### config.mk
export PLATFORM = asap7
export DESIGN_NAME = ex_muldiv_unit
export DESIGN_NICKNAME = d
export VERILOG_FILES = /design/src/rtl/ex_pkg.sv /design/src/rtl/ex_muldiv_core.sv /design/src/rtl/ex_muldiv_unit.sv
export SDC_FILE = /design/constraint.sdc
export NUM_CORES = 1
export LEC_CHECK = 0
export ABC_AREA = 1
export BUFFER_PORTS_ARGS = -buffer_cell BUFx4_ASAP7_75t_R
export CORE_MARGIN = 2
export CORE_UTILIZATION = 57
export CORNER = TC
export CTS_CLUSTER_SIZE = 28
export DETAILED_ROUTE_END_ITERATION = 12
export PLACE_DENSITY_LB_ADDON = 0.3
export SETUP_SLACK_MARGIN = 2.0
export SLEW_MARGIN = 0
export SYNTH_ARGS = -nofsm -noshare
export SYNTH_HDL_FRONTEND = slang
export SYNTH_SLANG_ARGS = --single-unit
### constraint.sdc
# times in ps, capacitances in fF
create_clock -name clk_i -period 1050 [get_ports clk_i]
set_input_delay 52.5 -clock clk_i [delete_from_list [all_inputs] [get_ports clk_i]]
set_output_delay 52.5 -clock clk_i [all_outputs]
set_load 10 [all_outputs]
### src/rtl/ex_pkg.sv
// Shared constants for the EX-stage multiply/divide unit: default widths, op encodings, FSM states.
package ex_pkg;
  localparam int XLEN_DEF  = 32;
  localparam int CNT_W_DEF = 6;

  localparam logic [2:0] OP_MUL   = 3'd0;
  localparam logic [2:0] OP_MULHU = 3'd1;
  localparam logic [2:0] OP_DIV   = 3'd4;
  localparam logic [2:0] OP_DIVU  = 3'd5;
  localparam logic [2:0] OP_REM   = 3'd6;
  localparam logic [2:0] OP_REMU  = 3'd7;

  typedef enum logic [1:0] {
    ST_IDLE = 2'd0,
    ST_BUSY = 2'd1,
    ST_DONE = 2'd2
  } state_t;
endpackage

### src/rtl/ex_muldiv_core.sv
// Radix-2 shift-add multiply / restoring divide datapath, one iteration per step.
// Next-state values are exposed so the final step's result can be captured on the same edge.
module ex_muldiv_core #(
  parameter int XLEN = 32
) (
  input  logic            clk,
  input  logic            rst_n,
  input  logic            load,
  input  logic            step,
  input  logic            is_div,
  input  logic [XLEN-1:0] opnd_in,
  input  logic [XLEN-1:0] lo_in,
  output logic [XLEN-1:0] acc_next,
  output logic [XLEN-1:0] lo_next
);
  logic [XLEN-1:0] acc;
  logic [XLEN-1:0] lo;
  logic [XLEN-1:0] opnd;
  logic [XLEN:0]   sum;
  logic [XLEN+1:0] diff;

  // mul: {acc,lo} shifts right, lo holds the multiplier; div: {acc,lo} shifts left, lo collects quotient bits
  always_comb begin
    sum  = {1'b0, acc} + (lo[0] ? {1'b0, opnd} : {(XLEN+1){1'b0}});
    diff = {1'b0, acc, lo[XLEN-1]} - {2'b00, opnd};
    if (is_div) begin
      acc_next = diff[XLEN+1] ? {acc[XLEN-2:0], lo[XLEN-1]} : diff[XLEN-1:0];
      lo_next  = {lo[XLEN-2:0], ~diff[XLEN+1]};
    end else begin
      acc_next = sum[XLEN:1];
      lo_next  = {sum[0], lo[XLEN-1:1]};
    end
  end

  always_ff @(posedge clk or negedge rst_n) begin
    if (!rst_n) begin
      acc  <= '0;
      lo   <= '0;
      opnd <= '0;
    end else if (load) begin
      acc  <= '0;
      lo   <= lo_in;
      opnd <= opnd_in;
    end else if (step) begin
      acc  <= acc_next;
      lo   <= lo_next;
    end
  end
endmodule

### src/rtl/ex_muldiv_unit.sv
// EX-stage iterative mul/div: XLEN+1 cycles from accept to done_o, stall_o holds upstream meanwhile.
// MULDIV_FAST_ZERO_EN: zero operands (b==0, or a==0 for multiplies) complete one cycle after accept.
module ex_muldiv_unit
  import ex_pkg::*;
#(
  parameter int XLEN  = XLEN_DEF,
  parameter int CNT_W = CNT_W_DEF
) (
  input  logic            clk_i,
  input  logic            rst_i,
  input  logic            valid_i,
  input  logic            flush_i,
  input  logic [2:0]      op_i,
  input  logic [XLEN-1:0] RS1data_i,
  input  logic [XLEN-1:0] RS2data_i,
  output logic            stall_o,
  output logic            done_o,
  output logic [XLEN-1:0] result_o
);
  state_t          state, state_nxt;
  logic [CNT_W-1:0] cnt;
  logic [2:0]      op_q;
  logic            neg_q, neg_r;
  logic            accept, busy, last, fast_hit;
  logic            sdiv_in, a_neg, b_neg, b_zero;
  logic [XLEN-1:0] abs_a, abs_b, lo_in, opnd_in;
  logic [XLEN-1:0] acc_next, lo_next, quot, remd, final_res;

  assign busy    = (state == ST_BUSY);
  assign accept  = (state == ST_IDLE) & valid_i & ~flush_i;
  assign last    = (cnt == CNT_W'(XLEN-1));
  assign stall_o = accept | busy;
  assign done_o  = (state == ST_DONE);

  assign sdiv_in = op_i[2] & ~op_i[0];
  assign a_neg   = RS1data_i[XLEN-1];
  assign b_neg   = RS2data_i[XLEN-1];
  assign b_zero  = (RS2data_i == '0);
  assign abs_a   = (sdiv_in & a_neg) ? -RS1data_i : RS1data_i;
  assign abs_b   = (sdiv_in & b_neg) ? -RS2data_i : RS2data_i;
  assign lo_in   = op_i[2] ? abs_a : RS2data_i;
  assign opnd_in = op_i[2] ? abs_b : RS1data_i;

`ifdef MULDIV_FAST_ZERO_EN
  logic            fast_zero;
  logic [XLEN-1:0] fast_res;
  assign fast_zero = b_zero | (~|RS1data_i & ~op_i[2]);
  assign fast_res  = ~op_i[2] ? '0 : (op_i[1] ? RS1data_i : '1);
  assign fast_hit  = accept & fast_zero;
`else
  assign fast_hit  = 1'b0;
`endif

  ex_muldiv_core #(.XLEN(XLEN)) u_core (
    .clk      (clk_i),
    .rst_n    (rst_i),
    .load     (accept),
    .step     (busy),
    .is_div   (op_q[2]),
    .opnd_in  (opnd_in),
    .lo_in    (lo_in),
    .acc_next (acc_next),
    .lo_next  (lo_next)
  );

  // Sign fix on magnitudes; divide-by-zero never sets neg_q so the all-ones quotient survives
  assign quot = neg_q ? -lo_next : lo_next;
  assign remd = neg_r ? -acc_next : acc_next;

  always_comb begin
    case (op_q)
      OP_MULHU:        final_res = acc_next;
      OP_DIV, OP_DIVU: final_res = quot;
      OP_REM, OP_REMU: final_res = remd;
      default:         final_res = lo_next;
    endcase
  end

  always_comb begin
    state_nxt = state;
    case (state)
      ST_IDLE: if (accept) state_nxt = fast_hit ? ST_DONE : ST_BUSY;
      ST_BUSY: if (flush_i) state_nxt = ST_IDLE;
               else if (last) state_nxt = ST_DONE;
      default: state_nxt = ST_IDLE;
    endcase
  end

  always_ff @(posedge clk_i or negedge rst_i) begin
    if (!rst_i) begin
      state    <= ST_IDLE;
      cnt      <= '0;
      op_q     <= '0;
      neg_q    <= 1'b0;
      neg_r    <= 1'b0;
      result_o <= '0;
    end else begin
      state <= state_nxt;
      if (accept) begin
        cnt   <= '0;
        op_q  <= op_i;
        neg_q <= sdiv_in & (a_neg ^ b_neg) & ~b_zero;
        neg_r <= sdiv_in & a_neg;
      end else if (busy) begin
        cnt <= cnt + 1'b1;
      end
      if (busy & ~flush_i & last) begin
        result_o <= final_res;
      end
`ifdef MULDIV_FAST_ZERO_EN
      else if (fast_hit) begin
        result_o <= fast_res;
      end
`endif
    end
  end
endmodule

### asap7_excerpts/config.mk
# From asap7/config.mk (excerpt)
# A value set with ?= is a default, which the design's own settings replace.
export DONT_USE_CELLS          = *x1p*_ASAP7* *xp*_ASAP7*
export DONT_USE_CELLS          += SDF* ICG*
export IO_PLACER_H             ?= M4
export IO_PLACER_V             ?= M5
export PLACE_DENSITY ?= 0.60
export MIN_ROUTING_LAYER       ?= M2
export MIN_CLK_ROUTING_LAYER   ?= M4
export MAX_ROUTING_LAYER       ?= M7
### asap7_excerpts/tech.lef
# From asap7/lef/asap7_tech_1x_201209.lef (excerpt)
LAYER M2
  TYPE ROUTING ;
  DIRECTION HORIZONTAL ;
  WIDTH 0.018 ;
  PITCH 0.045 0.036 ;
END M2
LAYER M3
  TYPE ROUTING ;
  DIRECTION VERTICAL ;
  PITCH 0.036 ;
  WIDTH 0.018 ;
END M3
LAYER M4
  TYPE ROUTING ;
  DIRECTION HORIZONTAL ;
  PITCH 0.048 ;
  WIDTH 0.024 ;
END M4
LAYER M5
  TYPE ROUTING ;
  DIRECTION VERTICAL ;
  PITCH 0.048 ;
  WIDTH 0.024 ;
END M5
LAYER M6
  TYPE ROUTING ;
  DIRECTION HORIZONTAL ;
  PITCH 0.064 ;
  WIDTH 0.032 ;
END M6
LAYER M7
  TYPE ROUTING ;
  DIRECTION VERTICAL ;
  PITCH 0.064 ;
  WIDTH 0.032 ;
  TYPE ROUTING ;
  DIRECTION VERTICAL ;
END M7
# From asap7/lef/asap7sc7p5t_28_R_1x_220121a.lef (excerpt)
SITE asap7sc7p5t
  CLASS CORE ;
  SIZE 0.054 BY 0.270 ;
END asap7sc7p5t
### asap7_excerpts/setRC.tcl
# From asap7/setRC.tcl (excerpt)
# kohm/um and fF/um, for estimates until the routed wires are extracted.
set_layer_rc -layer M2 -resistance 4.62311E-02 -capacitance 1.84542E-01
set_layer_rc -layer M3 -resistance 3.63251E-02 -capacitance 1.53955E-01
set_layer_rc -layer M4 -resistance 2.03083E-02 -capacitance 1.89434E-01
set_layer_rc -layer M5 -resistance 1.93005E-02 -capacitance 1.71593E-01
set_layer_rc -layer M6 -resistance 1.18619E-02 -capacitance 1.76146E-01
set_layer_rc -layer M7 -resistance 1.25311E-02 -capacitance 1.47030E-01
set_wire_rc -signal -resistance 3.23151E-02 -capacitance 1.73323E-01
set_wire_rc -clock -resistance 5.13971E-02 -capacitance 1.44549E-01
### asap7_excerpts/cells.lib
/* Excerpt of the cell library that the flow read, with its values unchanged. Cells: for some kinds
   of gate, the type with the most instances after synthesis of run 1. It also covers part of the
   worst setup path after layout of run 1. Delay tables are given for some arcs of that path, cut to
   the rows and columns near its slews and loads. Of an arc's conditions, only those that set its
   delay on the path are kept. Further tables are examples, with their first few index points only.
   All files have the units and conditions of the first. Everything else is left out. */
/* asap7/lib/NLDM/asap7sc7p5t_AO_RVT_TT_nldm_211120.lib.gz */
library (asap7sc7p5t_AO_RVT_TT_nldm_211120) {
  delay_model : table_lookup;
  capacitive_load_unit (1,ff);
  leakage_power_unit : "1pW";
  time_unit : "1ps";
  voltage_unit : "1V";
  nom_temperature : 25;
  nom_voltage : 0.7;
  operating_conditions (PVT_0P7V_25C) {
    process : 1;
    temperature : 25;
    voltage : 0.7;
  }
  lu_table_template (delay_template_7x7_x1) {
    variable_1 : input_net_transition;
    variable_2 : total_output_net_capacitance;
  }
  cell (AO21x1_ASAP7_75t_R) {
    area : 0.08748;
    leakage_power () {
      value : 121.333;
    }
    pin (Y) {
      direction : output;
      function : "(A1 * A2) + (B)";
    }
    pin (A1) {
      direction : input;
      capacitance : 0.556025;
    }
    pin (A2) {
      direction : input;
      capacitance : 0.57002;
    }
    pin (B) {
      direction : input;
      capacitance : 0.570737;
    }
  }
  cell (AOI21x1_ASAP7_75t_R) {
    area : 0.11664;
    pin (Y) {
      direction : output;
      function : "(!A1 * !B) + (!A2 * !B)";
      timing () {
        related_pin : "A1";
        timing_sense : negative_unate;
        timing_type : combinational;
        cell_fall (delay_template_7x7_x1) {
          index_1 ("20, 40, 80");
          index_2 ("1.44, 2.88");
          values ( \
            "14.8763, 19.2206", \
            "19.3821, 25.0564", \
            "25.2465, 32.6864" \
          );
        }
      }
    }
    pin (A1) {
      direction : input;
      capacitance : 1.11252;
    }
    pin (A2) {
      direction : input;
      capacitance : 0.963289;
    }
    pin (B) {
      direction : input;
      capacitance : 1.13437;
    }
  }
}
/* asap7/lib/NLDM/asap7sc7p5t_INVBUF_RVT_TT_nldm_220122.lib.gz */
library (asap7sc7p5t_INVBUF_RVT_TT_nldm_211120) {
  lu_table_template (delay_template_7x7_x1) {
    variable_1 : input_net_transition;
    variable_2 : total_output_net_capacitance;
  }
  cell (BUFx3_ASAP7_75t_R) {
    area : 0.08748;
    pin (Y) {
      direction : output;
      function : "A";
      timing () {
        related_pin : "A";
        timing_sense : positive_unate;
        timing_type : combinational;
        cell_rise (delay_template_7x7_x1) {
          index_1 ("10, 20");
          index_2 ("23.04, 46.08");
          values ( \
            "46.9681, 77.5072", \
            "50.1283, 80.6707" \
          );
        }
      }
    }
    pin (A) {
      direction : input;
      capacitance : 0.62959;
    }
  }
  cell (INVx1_ASAP7_75t_R) {
    area : 0.04374;
    leakage_power () {
      value : 51.1588;
    }
    pin (Y) {
      direction : output;
      function : "!A";
    }
    pin (A) {
      direction : input;
      capacitance : 0.619928;
    }
  }
}
/* asap7/lib/NLDM/asap7sc7p5t_OA_RVT_TT_nldm_211120.lib.gz */
library (asap7sc7p5t_OA_RVT_TT_nldm_211120) {
  lu_table_template (delay_template_7x7_x1) {
    variable_1 : input_net_transition;
    variable_2 : total_output_net_capacitance;
  }
  cell (OAI21x1_ASAP7_75t_R) {
    area : 0.11664;
    pin (Y) {
      direction : output;
      function : "(!A1 * !A2) + (!B)";
      timing () {
        related_pin : "B";
        timing_sense : negative_unate;
        timing_type : combinational;
        when : "(!A1 * A2)";
        cell_fall (delay_template_7x7_x1) {
          index_1 ("20, 40, 80");
          index_2 ("2.88, 5.76, 11.52, 23.04");
          values ( \
            "19.373, 27.5656, 44.0847, 76.5652", \
            "25.0625, 34.3845, 50.7779, 83.1818", \
            "32.9824, 45.1841, 64.108, 96.8758" \
          );
        }
      }
    }
    pin (A1) {
      direction : input;
      capacitance : 1.1124;
    }
    pin (A2) {
      direction : input;
      capacitance : 0.952497;
    }
    pin (B) {
      direction : input;
      capacitance : 1.25069;
    }
  }
}
/* asap7/lib/NLDM/asap7sc7p5t_SIMPLE_RVT_TT_nldm_211120.lib.gz */
library (asap7sc7p5t_SIMPLE_RVT_TT_nldm_211120) {
  lu_table_template (delay_template_7x7_x1) {
    variable_1 : input_net_transition;
    variable_2 : total_output_net_capacitance;
  }
  power_lut_template (power_template_7x7_x1) {
    variable_1 : input_transition_time;
    variable_2 : total_output_net_capacitance;
  }
  cell (NAND2x1_ASAP7_75t_R) {
    area : 0.08748;
    leakage_power () {
      value : 91.2355;
    }
    pin (Y) {
      direction : output;
      function : "(!A) + (!B)";
      internal_power () {
        related_pin : "B";
        rise_power (power_template_7x7_x1) {
          index_1 ("5, 10");
          index_2 ("0.72, 1.44, 2.88");
          values ( \
            "0.193895, 0.201608, 0.207855", \
            "0.186267, 0.19231, 0.1993" \
          );
        }
      }
    }
    pin (A) {
      direction : input;
      capacitance : 0.990183;
    }
    pin (B) {
      direction : input;
      capacitance : 0.990331;
    }
  }
  cell (NAND2x2_ASAP7_75t_R) {
    area : 0.1458;
    pin (Y) {
      direction : output;
      function : "(!A) + (!B)";
      timing () {
        related_pin : "B";
        timing_sense : negative_unate;
        timing_type : combinational;
        cell_rise (delay_template_7x7_x1) {
          index_1 ("40, 80, 160");
          index_2 ("1.44, 2.88, 5.76");
          values ( \
            "17.9853, 22.6464, 30.0821", \
            "24.4276, 30.8978, 40.9095", \
            "33.6499, 42.5444, 56.2274" \
          );
        }
      }
    }
    pin (A) {
      direction : input;
      capacitance : 1.92205;
    }
    pin (B) {
      direction : input;
      capacitance : 2.03952;
    }
  }
  cell (NOR2x1_ASAP7_75t_R) {
    area : 0.08748;
    pin (Y) {
      direction : output;
      function : "(!A * !B)";
      timing () {
        related_pin : "B";
        timing_sense : negative_unate;
        timing_type : combinational;
        cell_fall (delay_template_7x7_x1) {
          index_1 ("20, 40, 80");
          index_2 ("1.44, 2.88, 5.76");
          values ( \
            "14.8341, 19.867, 29.299", \
            "19.5744, 26.2043, 36.3938", \
            "25.9605, 35.1044, 48.7026" \
          );
        }
      }
    }
    pin (A) {
      direction : input;
      capacitance : 1.00136;
    }
    pin (B) {
      direction : input;
      capacitance : 1.01718;
    }
  }
}
## Word level (Yosys, flattened, before mapping)

Index checks and enable logic that the tools add are counted.

- Bits in registers: 141
- Input bits: 71
- Output and inout bits: 34
- Logic and storage cells: 68

- Reduce and logical (&&, ||, !) cells: 6
- Add/sub/neg operators: 7
- Equal/unequal tests: 10
- Multiplexer cells: 21
- Bitwise operators: 15

Operator list:

| kind | number |
|---|---|
| 2-to-1 mux 32 bit | 14 |
| negation 32 bit | 4 |
| one-hot mux 32 bit (3 select lines) | 1 |
| subtractor 33 x 32 -> 34 bit | 1 |
| adder 32 x 33 -> 33 bit | 1 |
| logical NOT 32 bit | 1 |
| equality test 3 bit (second input constant) | 4 |
| 2-to-1 mux 6 bit | 2 |
| bitwise AND 1 bit | 9 |
| adder 6 x 1 -> 6 bit (second input constant) | 1 |
| equality test 6 x 5 -> 1 bit (second input constant) | 1 |
| 2-to-1 mux 2 bit | 3 |
| inverter 1 bit | 4 |
| one-hot mux 2 bit (2 select lines) | 1 |
| OR reduction 2 bit | 2 |
| equality test 3 x 1 -> 1 bit (second input constant) | 1 |
| != test 3 x 2 -> 1 bit (second input constant) | 1 |
| equality test 2 x 1 -> 1 bit (second input constant) | 1 |
| equality test 2 bit (second input constant) | 1 |
| logical NOT 2 bit | 1 |
| != test 2 bit (second input constant) | 1 |
| AND reduction 2 bit | 1 |
| nonzero test 2 bit | 1 |
| OR 1 bit | 1 |
| bitwise XOR 1 bit | 1 |

## Depth between registers and ports, before layout

Gate-level depths: netlist of run 1.

- Word-level depth: 6
- Depth in mapped cells: 24
- Mapped depth without buffers: 23

## Modules after synthesis

Synthesis of run 1 repeated with hierarchy kept, for this count alone.

- Cells, all modules: 2845
- Area, all modules: 311.385 µm²

Modules (own cells, without submodules):

| module | area each (µm²) | sequential area each (µm²) | instances | cells each |
|---|---|---|---|---|
| ex_muldiv_core | 185.764 | 36.392 | 1 | 1663 |
| ex_muldiv_unit | 125.621 | 17.059 | 1 | 1182 |

## Worst setup path after synthesis of run 1

No wires, ideal clock.

- Kind: reg2reg
- Start: reg u_core.lo[0]
- End: reg result_o[15]
- Library setup time: 27.2 ps
- Path buffers: 1
- Arrival time: 552.7 ps
- Required time: 1022.8 ps
- Period minus slack after synthesis: 579.9 ps
- Slack: 470.1 ps
- Cell stages (with the launch flop): 22
- Cell sequence: DFFASRHQNx1 BUFx3 NOR2x1 AND2x2 INVx1 FAx1 NAND3x1 AOI21x1 AOI21x1 NOR2x1 NOR2x1 AOI21x1 NAND2x1 OAI21x1 OR2x2 NOR2x2 NAND2x1 INVx1 AOI21x1 AND2x2 OR3x1 AOI22x1

- Longest elaborated chain between the ends: 6
- Elaborated cells on any way between the ends: 9
- Those cells by class: add/sub (3); mux (6)

Ends and longest elaborated chain:

| element | RTL line | text |
|---|---|---|
| start, declared | ex_muldiv_core.sv:17 | `logic [XLEN-1:0] lo;` |
| start signal, assigned | ex_muldiv_core.sv:42 | `lo <= lo_in;` |
| start signal, assigned | ex_muldiv_core.sv:46 | `lo <= lo_next;` |
| 2-to-1 mux 32 bit | ex_muldiv_core.sv:24 | `sum = {1'b0, acc} + (lo[0] ? {1'b0, opnd} : {(XLEN+1){1'b0}});` |
| adder 32 x 33 -> 33 bit | ex_muldiv_core.sv:24 |  |
| 2-to-1 mux 32 bit | ex_muldiv_core.sv:26 | `if (is_div) begin` |
| negation 32 bit | ex_muldiv_unit.sv:68 | `assign remd = neg_r ? -acc_next : acc_next;` |
| 2-to-1 mux 32 bit | ex_muldiv_unit.sv:68 |  |
| one-hot mux 32 bit (3 select lines) (*) | ex_muldiv_unit.sv:71 | `case (op_q)` |
| end signal, assigned | ex_muldiv_unit.sv:108 | `result_o <= final_res;` |
| end, declared | ex_muldiv_unit.sv:18 | `output logic [XLEN-1:0] result_o` |

Mark *: on every way between the ends. The rest lies on a longest branch, timed or not.
A chain may end at the register's enable or synchronous reset.

## Worst setup path in the final report of run 1

- Start: reg u_core.lo[0]
- End: reg result_o[20]

The elaborated chain is that of the path after synthesis.

## Cells and area after synthesis of run 1, for the excerpt's cell types

Cells by type:

| cell type | number | total area (µm²) |
|---|---|---|
| INVx1 | 363 | 15.878 |
| NAND2x1 | 284 | 24.844 |
| AO21x1 | 264 | 23.095 |
| NOR2x1 | 246 | 21.520 |
| OAI21x1 | 240 | 27.994 |
| AOI21x1 | 206 | 24.028 |
| NAND2x2 | 38 | 5.540 |
| BUFx3 | 6 | 0.525 |
| other types (38) | 894 | 138.802 |
| total | 2541 | 282.225 |

## Slew, load and delay along the final worst setup path of run 1

Loads are pin plus wire capacitance. Wire resistance can move a delay away from a plain table lookup.

- Kind: reg2reg
- Clock arrival at the launching flip-flop: 97.4 ps

Arcs:

| cell type | arc | edge in and out | wire delay to the input (ps) | input transition (ps) | load capacitance (fF) | arc delay (ps) | output arrival (ps) |
|---|---|---|---|---|---|---|---|
| DFFASRHQNx1 | CLK->QN | rise->rise | 0.0 | 15.8 | 0.68 | 54.7 | 152.0 |
| BUFx3 | A->Y | rise->rise | 0.0 | 18.2 | 31.29 | 52.2 | 204.3 |
| INVx5 | A->Y | rise->fall | 3.1 | 107.3 | 33.21 | 47.0 | 254.4 |
| NAND2x2 | B->Y | fall->rise | 14.6 | 93.5 | 2.77 | 32.3 | 301.2 |
| FAx1 | CI->CON | rise->fall | 0.2 | 35.0 | 2.13 | 32.1 | 333.5 |
| NAND3x1 | C->Y | fall->rise | 0.2 | 45.2 | 2.17 | 34.7 | 368.4 |
| AOI21x1 | A2->Y | rise->fall | 0.1 | 37.1 | 3.40 | 22.6 | 391.2 |
| AOI21x1 | A2->Y | fall->rise | 0.5 | 30.2 | 6.08 | 37.3 | 429.0 |
| NOR2x1 | B->Y | rise->fall | 1.6 | 61.9 | 3.58 | 33.9 | 464.5 |
| NOR2x1 | B->Y | fall->rise | 0.3 | 39.0 | 2.61 | 26.1 | 490.9 |
| AOI21x1 | A2->Y | rise->fall | 0.1 | 33.2 | 1.02 | 14.0 | 505.0 |
| NAND2x1 | B->Y | fall->rise | 0.0 | 38.8 | 4.23 | 34.7 | 539.7 |
| OAI21x1 | B->Y | rise->fall | 0.6 | 46.5 | 5.88 | 35.8 | 576.1 |
| NOR2x2 | B->Y | fall->rise | 1.7 | 48.6 | 2.84 | 21.6 | 599.4 |
| NAND2x1 | B->Y | rise->fall | 0.2 | 26.5 | 2.54 | 18.2 | 617.8 |
| NOR3x2 | C->Y | fall->rise | 0.2 | 23.0 | 5.55 | 24.6 | 642.6 |
| AOI21x1 | A2->Y | rise->fall | 1.2 | 39.0 | 6.23 | 31.4 | 675.2 |
| NOR2x1 | B->Y | fall->rise | 1.1 | 56.7 | 2.39 | 28.3 | 704.6 |
| INVx2 | A->Y | rise->fall | 0.4 | 36.1 | 2.33 | 14.7 | 719.7 |
| NAND2x1 | B->Y | fall->rise | 0.1 | 16.6 | 1.17 | 14.3 | 734.0 |
| AOI21x1 | A1->Y | rise->fall | 0.1 | 23.6 | 1.49 | 15.8 | 749.9 |
| OAI22x1 | A1->Y | fall->rise | 0.2 | 20.0 | 0.62 | 13.4 | 763.5 |

- Arrival time: 763.6 ps
- Required time: 1111.5 ps
- Slack: 347.9 ps

==> metrics.yaml, run 1 <==
run_status:
  outcome: "finished, violations left"
  violations: "slew limit"
clock_tree:
  cts_setup_buffers: 0
  cts_buffers: 17
  cts_resized: 0
  cts_hold_buf: 3
  clkTransAtPathRegs_ps: 16
  cts.path.max_buffers: 2
  cts-root-buf: "BUFx8"
  htreeDepth: 4
  worstSkewPairLatency_ps: 97
  clock_sinks: 141
  cts_tree: "done"
global_route:
  grt_overflow: 0
  first_global_vias: 20900
  grt_pass1_wl_um: 12500
  grt_max_degree: 88
  grtUsageTotal: 0.146
synthesis:
  netlist_area_um2: 282
  synth_ff_type: "DFFASRHQNx1"
  synth_cell_type_count: 46
  yosys_warnings: 1
  synth_top_area_cell: "DFFASRHQNx1"
  synth_cells: 2541
  synth-seq-cells: 141
  netlist.area_leader.share: 0.189
  ys_seq_area_frac: 0.189
  synthArstFlopShare: 1.00
  synth.avg_cell_area_um2: 0.111
  synth.area.top_cells: "DFFASRHQNx1, OAI21x1, NAND2x1"
setup_path:
  crit_path_end_kind: "flop"
  crit_buf_inv: 3
  r2r_start: "u_core.lo[0]"
  worstPathMaxFanout: 36
  critPathLaunch: "u_core.lo[0]"
  start_kind: "flop"
  crit_arrival_ps: 764
  worstPathCellList: "BUFx3 -> INVx5 -> NAND2x2 -> FAx1 -> NAND3x1 -> AOI21x1 -> AOI21x1 -> NOR2x1 -> NOR2x1 -> AOI21x1 -> NAND2x1 -> OAI21x1 -> NOR2x2 -> NAND2x1 -> NOR3x2 -> AOI21x1 -> NOR2x1 -> INVx2 -> NAND2x1 -> AOI21x1 -> OAI22x1"
  crit_slowest_cell: "DFFASRHQNx1"
  cpMostUsedCell: "AOI21x1"
  required_ps: 1111
  max_stage_delay_ps: 55
  critical-path-top-delay-family: "simple AND/OR/NAND/NOR gates"
  critical_path_class: "flop to flop"
cells_and_area:
  layout_common_cells: "INVx1, NAND2x1, AO21x1, NOR2x1, OAI21x1"
  antennaDiodeCount: 0
  register_area_um2: 53.5
  area_growth_pct: 7.92
  nFillCells: 2658
  multiInputGateArea_um2: 203
  nets: 2793
  layout_commonest_cell: "INVx1"
  fin_util: 0.627
  drive_gt1_frac: 0.210
pwr:
  vdd_drop_max_mv: 2.10
  power_density_mw_per_mm2: 6110
  p_leak_nw: 234
floorplan:
  rows: 81
  die-width_um: 26.3
  start_util: 0.581
  ios: 105
  fp.coreArea_um2: 485
  die_h_um: 26.3
  dieArea_um2: 689
sta:
  rsz0062_at_grt: "false"
  layout_min_cycle_time_ps: 702
  hold_violations: 0
  setup_viol: 0
  finalMaxSlewViolations: 52
  finClkSkew_ps: 21.7
  tightest_slew_ps: 391
  setup_tns_ps: 0
  min_period_over_period: 0.669
  slew-limit-headroom: -0.223
  fmax_ghz: 1.42
placed_design:
  hpwl_um: 6960
  gp_congestion: 0.674
  port_buffers: 104
detailed_routing:
  totalWireLength_um: 8590
  vias: 24200
  drt_pass1_iterations: 4
  drt-wirelength-per-cell_um: 2.97
  ant_nets: 0
  drcViolationCount: 0
  via_per_inst: 8.36
  drt_first_iter_violations: 676
run:
  cap_violations: 0
min_path:
  hold_path.class: "primary input to flop"
  min_from: "RS1data_i[28]"
-- worst paths after layout --
kind	to	slack, ps	cells after the start
worst max-delay path	result_o[20]	348	21
worst min-delay path	u_core.lo[28]	1	4
worst max register to register	result_o[20]	348	21
worst min register to register	result_o[0]	58	1
max in group asynchronous	op_q[2]	856	4
min in group asynchronous	u_core.lo[0]	7	3
-- synthesized netlist by cell type, types with 48 or more instances --
cell type    count
OAI21x1        240
XOR2x2          75
NOR2x1         246
INVx1          363
AOI21x1        206
AO21x1         264
DFFASRHQNx1    141
OA21x2          89
OR3x1           48
BUFx2           84
NAND2x1        284
AND2x2          97
-- per-stage QoR --
stage	power, mW	instance area [um^2]	std cells	setup slack [ps]	hold WS [ps]
4_1_cts	1.84	304	2893	375	0.720
3_3_place_gp	1.62	297	2858	391	57.9
5_1_grt	1.91	305	2895	336	2.54
2_1_floorplan	1.44	288	2681	470	31.3
6_report	1.86	305	2895	348	1.14
3_5_place_dp	1.63	297	2858	381	57.7
-- worst reg2reg max path: cells and delay by family (launching register included) --
family | cells | stage delay, ps
and+or+nand+nor | 10 | 289
adders and majority gates | 1 | 32
AOI/OAI and AO/OA | 7 | 173
buffers and inverters | 3 | 117
DFF | 1 | 55
-- cell families (layout without fill, tap and decap cells) --
group / count (synthesis) / after routing / synth area share
AND/OR/NAND/NOR: 862 / 862 / 0.290
other: 1 / 141 / 0.000155
AO/OA/AOI/OAI: 920 / 920 / 0.356
flip-flops: 141 / 141 / 0.189
buffers and inverters: 489 / 541 / 0.0911
XOR/XNOR: 126 / 126 / 0.0722
adder cells (fa/ha/maj): 2 / 2 / 0.00145
-- cell type report --
| class | instances | area share |
|---|---|---|
| clock buffers | 20 | 0.0192 |
| clock inverters | 12 | 0.00541 |
| inverters | 385 | 0.0568 |
| multi-input cells | 1910 | 0.667 |
| flip-flops and latches | 141 | 0.175 |
| well taps | 162 | 0.0155 |
| tie cells | 141 | 0.0202 |
| repair buffers | 124 | 0.0407 |
-- routing by layer --
| layer | routed length [um] | vias to the layer above | global-route usage |
|---|---|---|---|
| M2 | 2560 | 13000 | 0.309 |
| M3 | 4270 | 2331 | 0.303 |
| M7 | 0 | - | 0.00137 |
| M4 | 1510 | 195 | 0.0675 |
| M6 | 9 | 0 | 0 |
| M5 | 234 | 14 | 0.0280 |
| M1 | - | 8610 | - |
-- power by group --
group | internal [mW] | leakage (nW) | switching [mW] | total (mW)
Clock | 0.125 | 10.7 | 0.0856 | 0.211
Sequential | 0.193 | 24.9 | 0.0594 | 0.252
Combinational | 0.495 | 198 | 0.904 | 1.40
-- flip-flops by register name, indices dropped and copies added, names as in the netlist --
signal,cells
neg_q,1
u_core.acc,32
u_core.opnd,32
state,2
result_o,32
neg_r,1
op_q,3
u_core.lo,32
cnt,6
No activity file was read; power rests on OpenSTA's default activity.
==> inputs of run 2 (changes only) <==
==> constraint.sdc (replaced) <==
# times in ps, capacitances in fF
create_clock -name clk_i -period 605 [get_ports clk_i]
set_input_delay 30.25 -clock clk_i [delete_from_list [all_inputs] [get_ports clk_i]]
set_output_delay 30.25 -clock clk_i [all_outputs]
set_load 10 [all_outputs]
==> run 2 against run 1 <==
  * The run now ends clean
  * Critical path depth did not move
  * Sequential cell count unchanged
  * Cell count rose by 4.6%
  * Highest routed layer is now M7
  * Critical path type unchanged
  * Largest power group unchanged
  * First-iteration DRC count is 5.2% lower
  * Combinational power up 83%
==> metrics.yaml, run 2 (synthesis results as in run 1) <==
run_status:
  outcome: "finished clean"
detailed_routing:
  totalWireLength_um: 8670
  vias: 24900
  drt-wirelength-per-cell_um: 2.86
  drcViolationCount: 0
  drt_first_iter_violations: 641
  via_per_inst: 8.22
  drt_pass1_iterations: 5
  ant_nets: 0
placed_design:
  port_buffers: 104
  dpl.cell_count: 2929
  hpwl_um: 7140
  gp_congestion: 0.693
sta:
  min_period_over_period: 0.975
  rsz0062_at_grt: "true"
  finClkSkew_ps: 11.3
  finalMaxSlewViolations: 0
  whs_ps: 4.31
  fmax_ghz: 1.70
  tightest_slew_ps: 263
  setup_tns_ps: 0
  hold_violations: 0
  layout_min_cycle_time_ps: 590
  slew-limit-headroom: 0.178
  setup_viol: 0
cells_and_area:
  drive_gt1_frac: 0.248
  layout_common_cells: "INVx1, NAND2x1, AO21x1, NOR2x1, OAI21x1"
  area_growth_pct: 12.0
  fin_cells: 3028
  antennaDiodeCount: 0
  layout_commonest_cell: "INVx1"
  fin_util: 0.651
  nets: 2926
floorplan:
  ios: 105
  die-width_um: 26.3
  die_h_um: 26.3
  fp.coreArea_um2: 485
  start_util: 0.581
  rows: 81
  dieArea_um2: 689
setup_path:
  start_kind: "flop"
  cpMostUsedCell: "NOR2x1"
  crit_arrival_ps: 651
  path_depth: 21
  required_ps: 666
  crit_slowest_cell: "DFFASRHQNx1"
  ff2ff_path_depth: 21
  max_stage_delay_ps: 65
  worstPathMaxFanout: 22
  reg2reg_slack_ps: 15
  critical_path_class: "flop to flop"
  r2r_start: "u_core.lo[0]"
  critical-path-top-delay-family: "simple AND/OR/NAND/NOR gates"
  r2r_end: "result_o[31]"
  crit_path_end_kind: "flop"
  worstPathCellList: "BUFx6f -> BUFx6f -> OR3x1 -> NAND2x2 -> NOR2x1 -> NAND2x2 -> NOR2x2 -> NAND2x1 -> OAI21x1 -> NOR2x1 -> NAND2x1 -> XOR2x2 -> OAI21x1 -> NOR2x1 -> NAND2x2 -> NOR2x1 -> NAND2x1 -> AOI21x1 -> AOI21x1 -> AOI21x1 -> OAI21x1"
  crit_buf_inv: 2
pwr:
  internal-power_mw: 1.51
  vdd_drop_max_mv: 4.77
  p_seq_frac: 0.128
  clkPwrFrac: 0.108
  p_sw_mw: 1.85
  p_sw_frac: 0.551
  power_density_mw_per_mm2: 10600
  p_leak_nw: 250
  combPwrFrac: 0.764
  total_power_mw: 3.36
global_route:
  grt_pass1_wl_um: 12700
  grt_max_degree: 85
  grt_overflow: 0
  first_global_vias: 21500
  grtUsageTotal: 0.146
clock_tree:
  cts_buffers: 17
  worstSkewPairLatency_ps: 85
  cts-root-buf: "BUFx8"
  clock_sinks: 141
  htreeDepth: 4
  cts_tree: "done"
  cts.path.max_buffers: 2
  clkTransAtPathRegs_ps: 14
min_path:
  hold_depth: 3
  hold_end: "u_core.opnd[17]"
  hold_path.class: "primary input to flop"
  min_from: "RS1data_i[17]"
run:
  cap_violations: 0
==> run 2: timing repair <==
action,CTS,global route
hold endpoints to repair,93,2
endpoints found under the setup margin,0,17
resized for setup,0,6
setup buffers,0,16
hold buffers,50,1
==> run 2: metal layers <==
layer	wire length, um	share of wire	global-route usage
M2	2630	0.30	0.312
M3	4340	0.50	0.307
M4	1340	0.15	0.0498
M5	345	0.040	0.0401
M6	4	0.00046	0.0000869
M7	7	0.00081	0.00105
==> run 2: metrics by stage <==
stage / instance area, um^2 / setup slack (ps)
2_1_floorplan: 288 / 25.1
3_3_place_gp: 303 / 20.8
3_5_place_dp: 303 / 13.6
4_1_cts: 315 / 11.4
5_1_grt: 316 / 0.519
6_report: 316 / 15.1
==> run 2: worst max-delay path by stage <==
stage,from,endpoint,slack (ps)
floorplan,u_core.lo[0],result_o[15],25
global placement,u_core.opnd[3],result_o[14],21
detailed placement,u_core.lo[0],result_o[15],14
CTS,u_core.lo[0],result_o[25],11
global route,u_core.lo[0],result_o[20],0.5
finish,u_core.lo[0],result_o[31],15
==> run 2: tightest hold or removal path, cell delays in order <==
cell and delay (ps):
BUFx4 24, OA21x2 24, AO22x1 19
==> run 2: power by group through the flow <==
| stage | clock network [mW] | logic (mW) | registers (mW) |
|---|---|---|---|
| after floorplan | 0 | 2.09 | 0.418 |
| after global placement | 0 | 2.47 | 0.431 |
| after detailed placement | 0 | 2.49 | 0.432 |
| after CTS | 0.364 | 2.50 | 0.427 |
| after global routing | 0.373 | 2.64 | 0.432 |
| final | 0.364 | 2.56 | 0.430 |
==> run 2: final cells by class <==
type	count	area [um^2]
Multi-Input combinational cell	1910	203
Fill cell	2588	169
Sequential cell	141	53.5
Timing Repair Buffer	257	23.9
Inverter	385	17.3
Tie cell	141	6.17
Clock buffer	20	5.89
Tap cell	162	4.72
Clock inverter	12	1.63
==> inputs of run 3 (changes only) <==
==> constraint.sdc (replaced) <==
# times in ps, capacitances in fF
create_clock -name clk_i -period 749 [get_ports clk_i]
set_input_delay 37.45 -clock clk_i [delete_from_list [all_inputs] [get_ports clk_i]]
set_output_delay 37.45 -clock clk_i [all_outputs]
set_load 10 [all_outputs]
==> run 3 against run 2 <==
  * Via count fell by 2.7%
  * Register-to-register slack improved by 45 ps
  * Combinational power fell by 21%
  * First-iteration DRC count fell by 0.16%
  * Maximum frequency fell by 14%
  * Cell count fell by 3.8%
  * Clock skew fell by 3.4 ps
  * Cell area fell by 3.1%
  * Critical path depth rose by 1
  * Wire length fell by 2.2%
  * Worst hold slack improved by 1.3 ps
  * Critical endpoint is now result_o[26]
  * Largest cell class unchanged
  * Highest routed layer unchanged
==> metrics.yaml, run 3 (synthesis results as in run 1) <==
global_route:
  grtUsageTotal: 0.143
  first_global_vias: 20800
  grt_pass1_wl_um: 12400
  grt_max_degree: 83
  grt_overflow: 0
detailed_routing:
  ant_nets: 0
  drt_first_iter_violations: 640
  vias: 24200
  via_per_inst: 8.31
  drt_pass1_iterations: 4
  m3_length_um: 4050
  drt-wirelength-per-cell_um: 2.91
  wl_m2_um: 2670
  totalWireLength_um: 8480
  route.m4.wl_um: 1430
  drcViolationCount: 0
cells_and_area:
  drive_gt1_frac: 0.215
  antennaDiodeCount: 0
  nFillCells: 2629
  area_growth_pct: 8.51
  layout_commonest_cell: "INVx1"
  fin_util: 0.631
  fin_cells: 2914
  layout_common_cells: "INVx1, NAND2x1, AO21x1, NOR2x1, OAI21x1"
  nets: 2812
clock_tree:
  cts_tree: "done"
  cts_setup_buffers: 0
  clock_sinks: 141
  htreeDepth: 4
  worstSkewPairLatency_ps: 84
  cts-root-buf: "BUFx8"
  clkTransAtPathRegs_ps: 14
  cts.path.max_buffers: 2
  cts_buffers: 17
sta:
  min_period_over_period: 0.920
  finClkSkew_ps: 7.85
  fmax_ghz: 1.45
  finalMaxSlewViolations: 0
  slew-limit-headroom: 0.196
  tightest_slew_ps: 257
  layout_min_cycle_time_ps: 689
  rsz0062_at_grt: "false"
  setup_tns_ps: 0
  setup_viol: 0
  hold_violations: 0
setup_path:
  crit_slowest_cell: "DFFASRHQNx1"
  critical-path-top-delay-family: "compound AO/OA/AOI/OAI gates"
  start_kind: "flop"
  r2r_end: "result_o[26]"
  worstPathCellList: "XNOR2x1 -> AND2x4 -> INVx3 -> NOR2x2 -> AOI21x1 -> INVx1 -> AOI21x1 -> OAI21x1 -> BUFx6f -> OA21x2 -> NAND2x1 -> NAND2x1 -> INVx1 -> NAND2x1 -> NOR2x1 -> NAND2x1 -> NOR2x1 -> AOI21x1 -> INVx1 -> NAND2x1 -> AOI21x1 -> OAI21x1"
  r2r_start: "u_core.acc[13]"
  critPathLaunch: "u_core.acc[13]"
  cp-endpoint: "result_o[26]"
  ff2ff_path_depth: 22
  crit_buf_inv: 5
  crit_path_end_kind: "flop"
  reg2reg_slack_ps: 60
  crit_arrival_ps: 751
  required_ps: 810
  critical_path_class: "flop to flop"
  max_stage_delay_ps: 87
  worstPathMaxFanout: 29
  cpMostUsedCell: "NAND2x1"
  path_depth: 22
floorplan:
  die-width_um: 26.3
  start_util: 0.581
  fp.coreArea_um2: 485
  rows: 81
  die_h_um: 26.3
  ios: 105
  dieArea_um2: 689
placed_design:
  port_buffers: 104
  hpwl_um: 6940
  gp_congestion: 0.691
  dpl.cell_count: 2863
run_status:
  outcome: "finished clean"
min_path:
  min_from: "RS2data_i[12]"
  hold_path.class: "primary input to flop"
pwr:
  vdd_drop_max_mv: 3.93
  p_leak_nw: 236
  power_density_mw_per_mm2: 8750
run:
  cap_violations: 0
run 3: per-layer routing:
layer | GRT usage | share of wire | vias to the layer above
M5 | 0.0361 | 0.035 | 18
M1 | - | - | 8648
M3 | 0.285 | 0.48 | 2323
M4 | 0.0538 | 0.17 | 198
M2 | 0.323 | 0.31 | 13000
M6 | 0.000869 | 0.0031 | 2
M7 | 0.000725 | 0.00059 | -
run 3: worst min-delay path by stage:
stage | cells after the start | end | slack (ps)
6_report | 3 | u_core.opnd[12] | 6
2_1_floorplan | 0 | cnt[0] | 16
4_1_cts | 3 | u_core.opnd[12] | 0.7
5_1_grt | 3 | u_core.opnd[16] | 3
3_3_place_gp | 1 | u_core.lo[15] | 58
3_5_place_dp | 1 | result_o[9] | 58
run 3: tightest hold or removal path, cell delays in order:
cell and delay, ps:
BUFx4 23, AO21x1 21, AO22x1 20
run 3: layout make-up:
| cell class | count | area [um^2] | share of cell area |
|---|---|---|---|
| inverter | 385 | 17.3 | 0.0565 |
| clock inverter | 8 | 1.27 | 0.00414 |
| multi-input combinational | 1910 | 203 | 0.663 |
| sequential | 141 | 53.5 | 0.175 |
| clock buffer | 24 | 6.34 | 0.0207 |
| timing repair buffer | 143 | 14.0 | 0.0457 |
| tap | 162 | 4.72 | 0.0154 |
| tie | 141 | 6.17 | 0.0201 |
run 3: through the flow:
stage / hold WS, ps / cell area [um^2] / power [mW] / worst slack, ps
2_1_floorplan: 16.3 / 288 / 2.02 / 169
3_3_place_gp: 57.9 / 297 / 2.32 / 92.5
3_5_place_dp: 58.0 / 297 / 2.34 / 87.8
4_1_cts: 0.706 / 306 / 2.64 / 88.8
5_1_grt: 2.84 / 306 / 2.74 / 51.5
6_report: 5.66 / 306 / 2.68 / 59.8
run 3: what timing repair did:
action,CTS,global route
setup endpoints to repair,0,0
gates resized for setup,0,0
hold endpoints to repair,73,0
hold buffers,19,0
run 3: power by group:
group	internal, mW	switching [mW]
logic	0.714	1.30
registers	0.273	0.0942
clock network	0.184	0.115
total	1.17	1.51
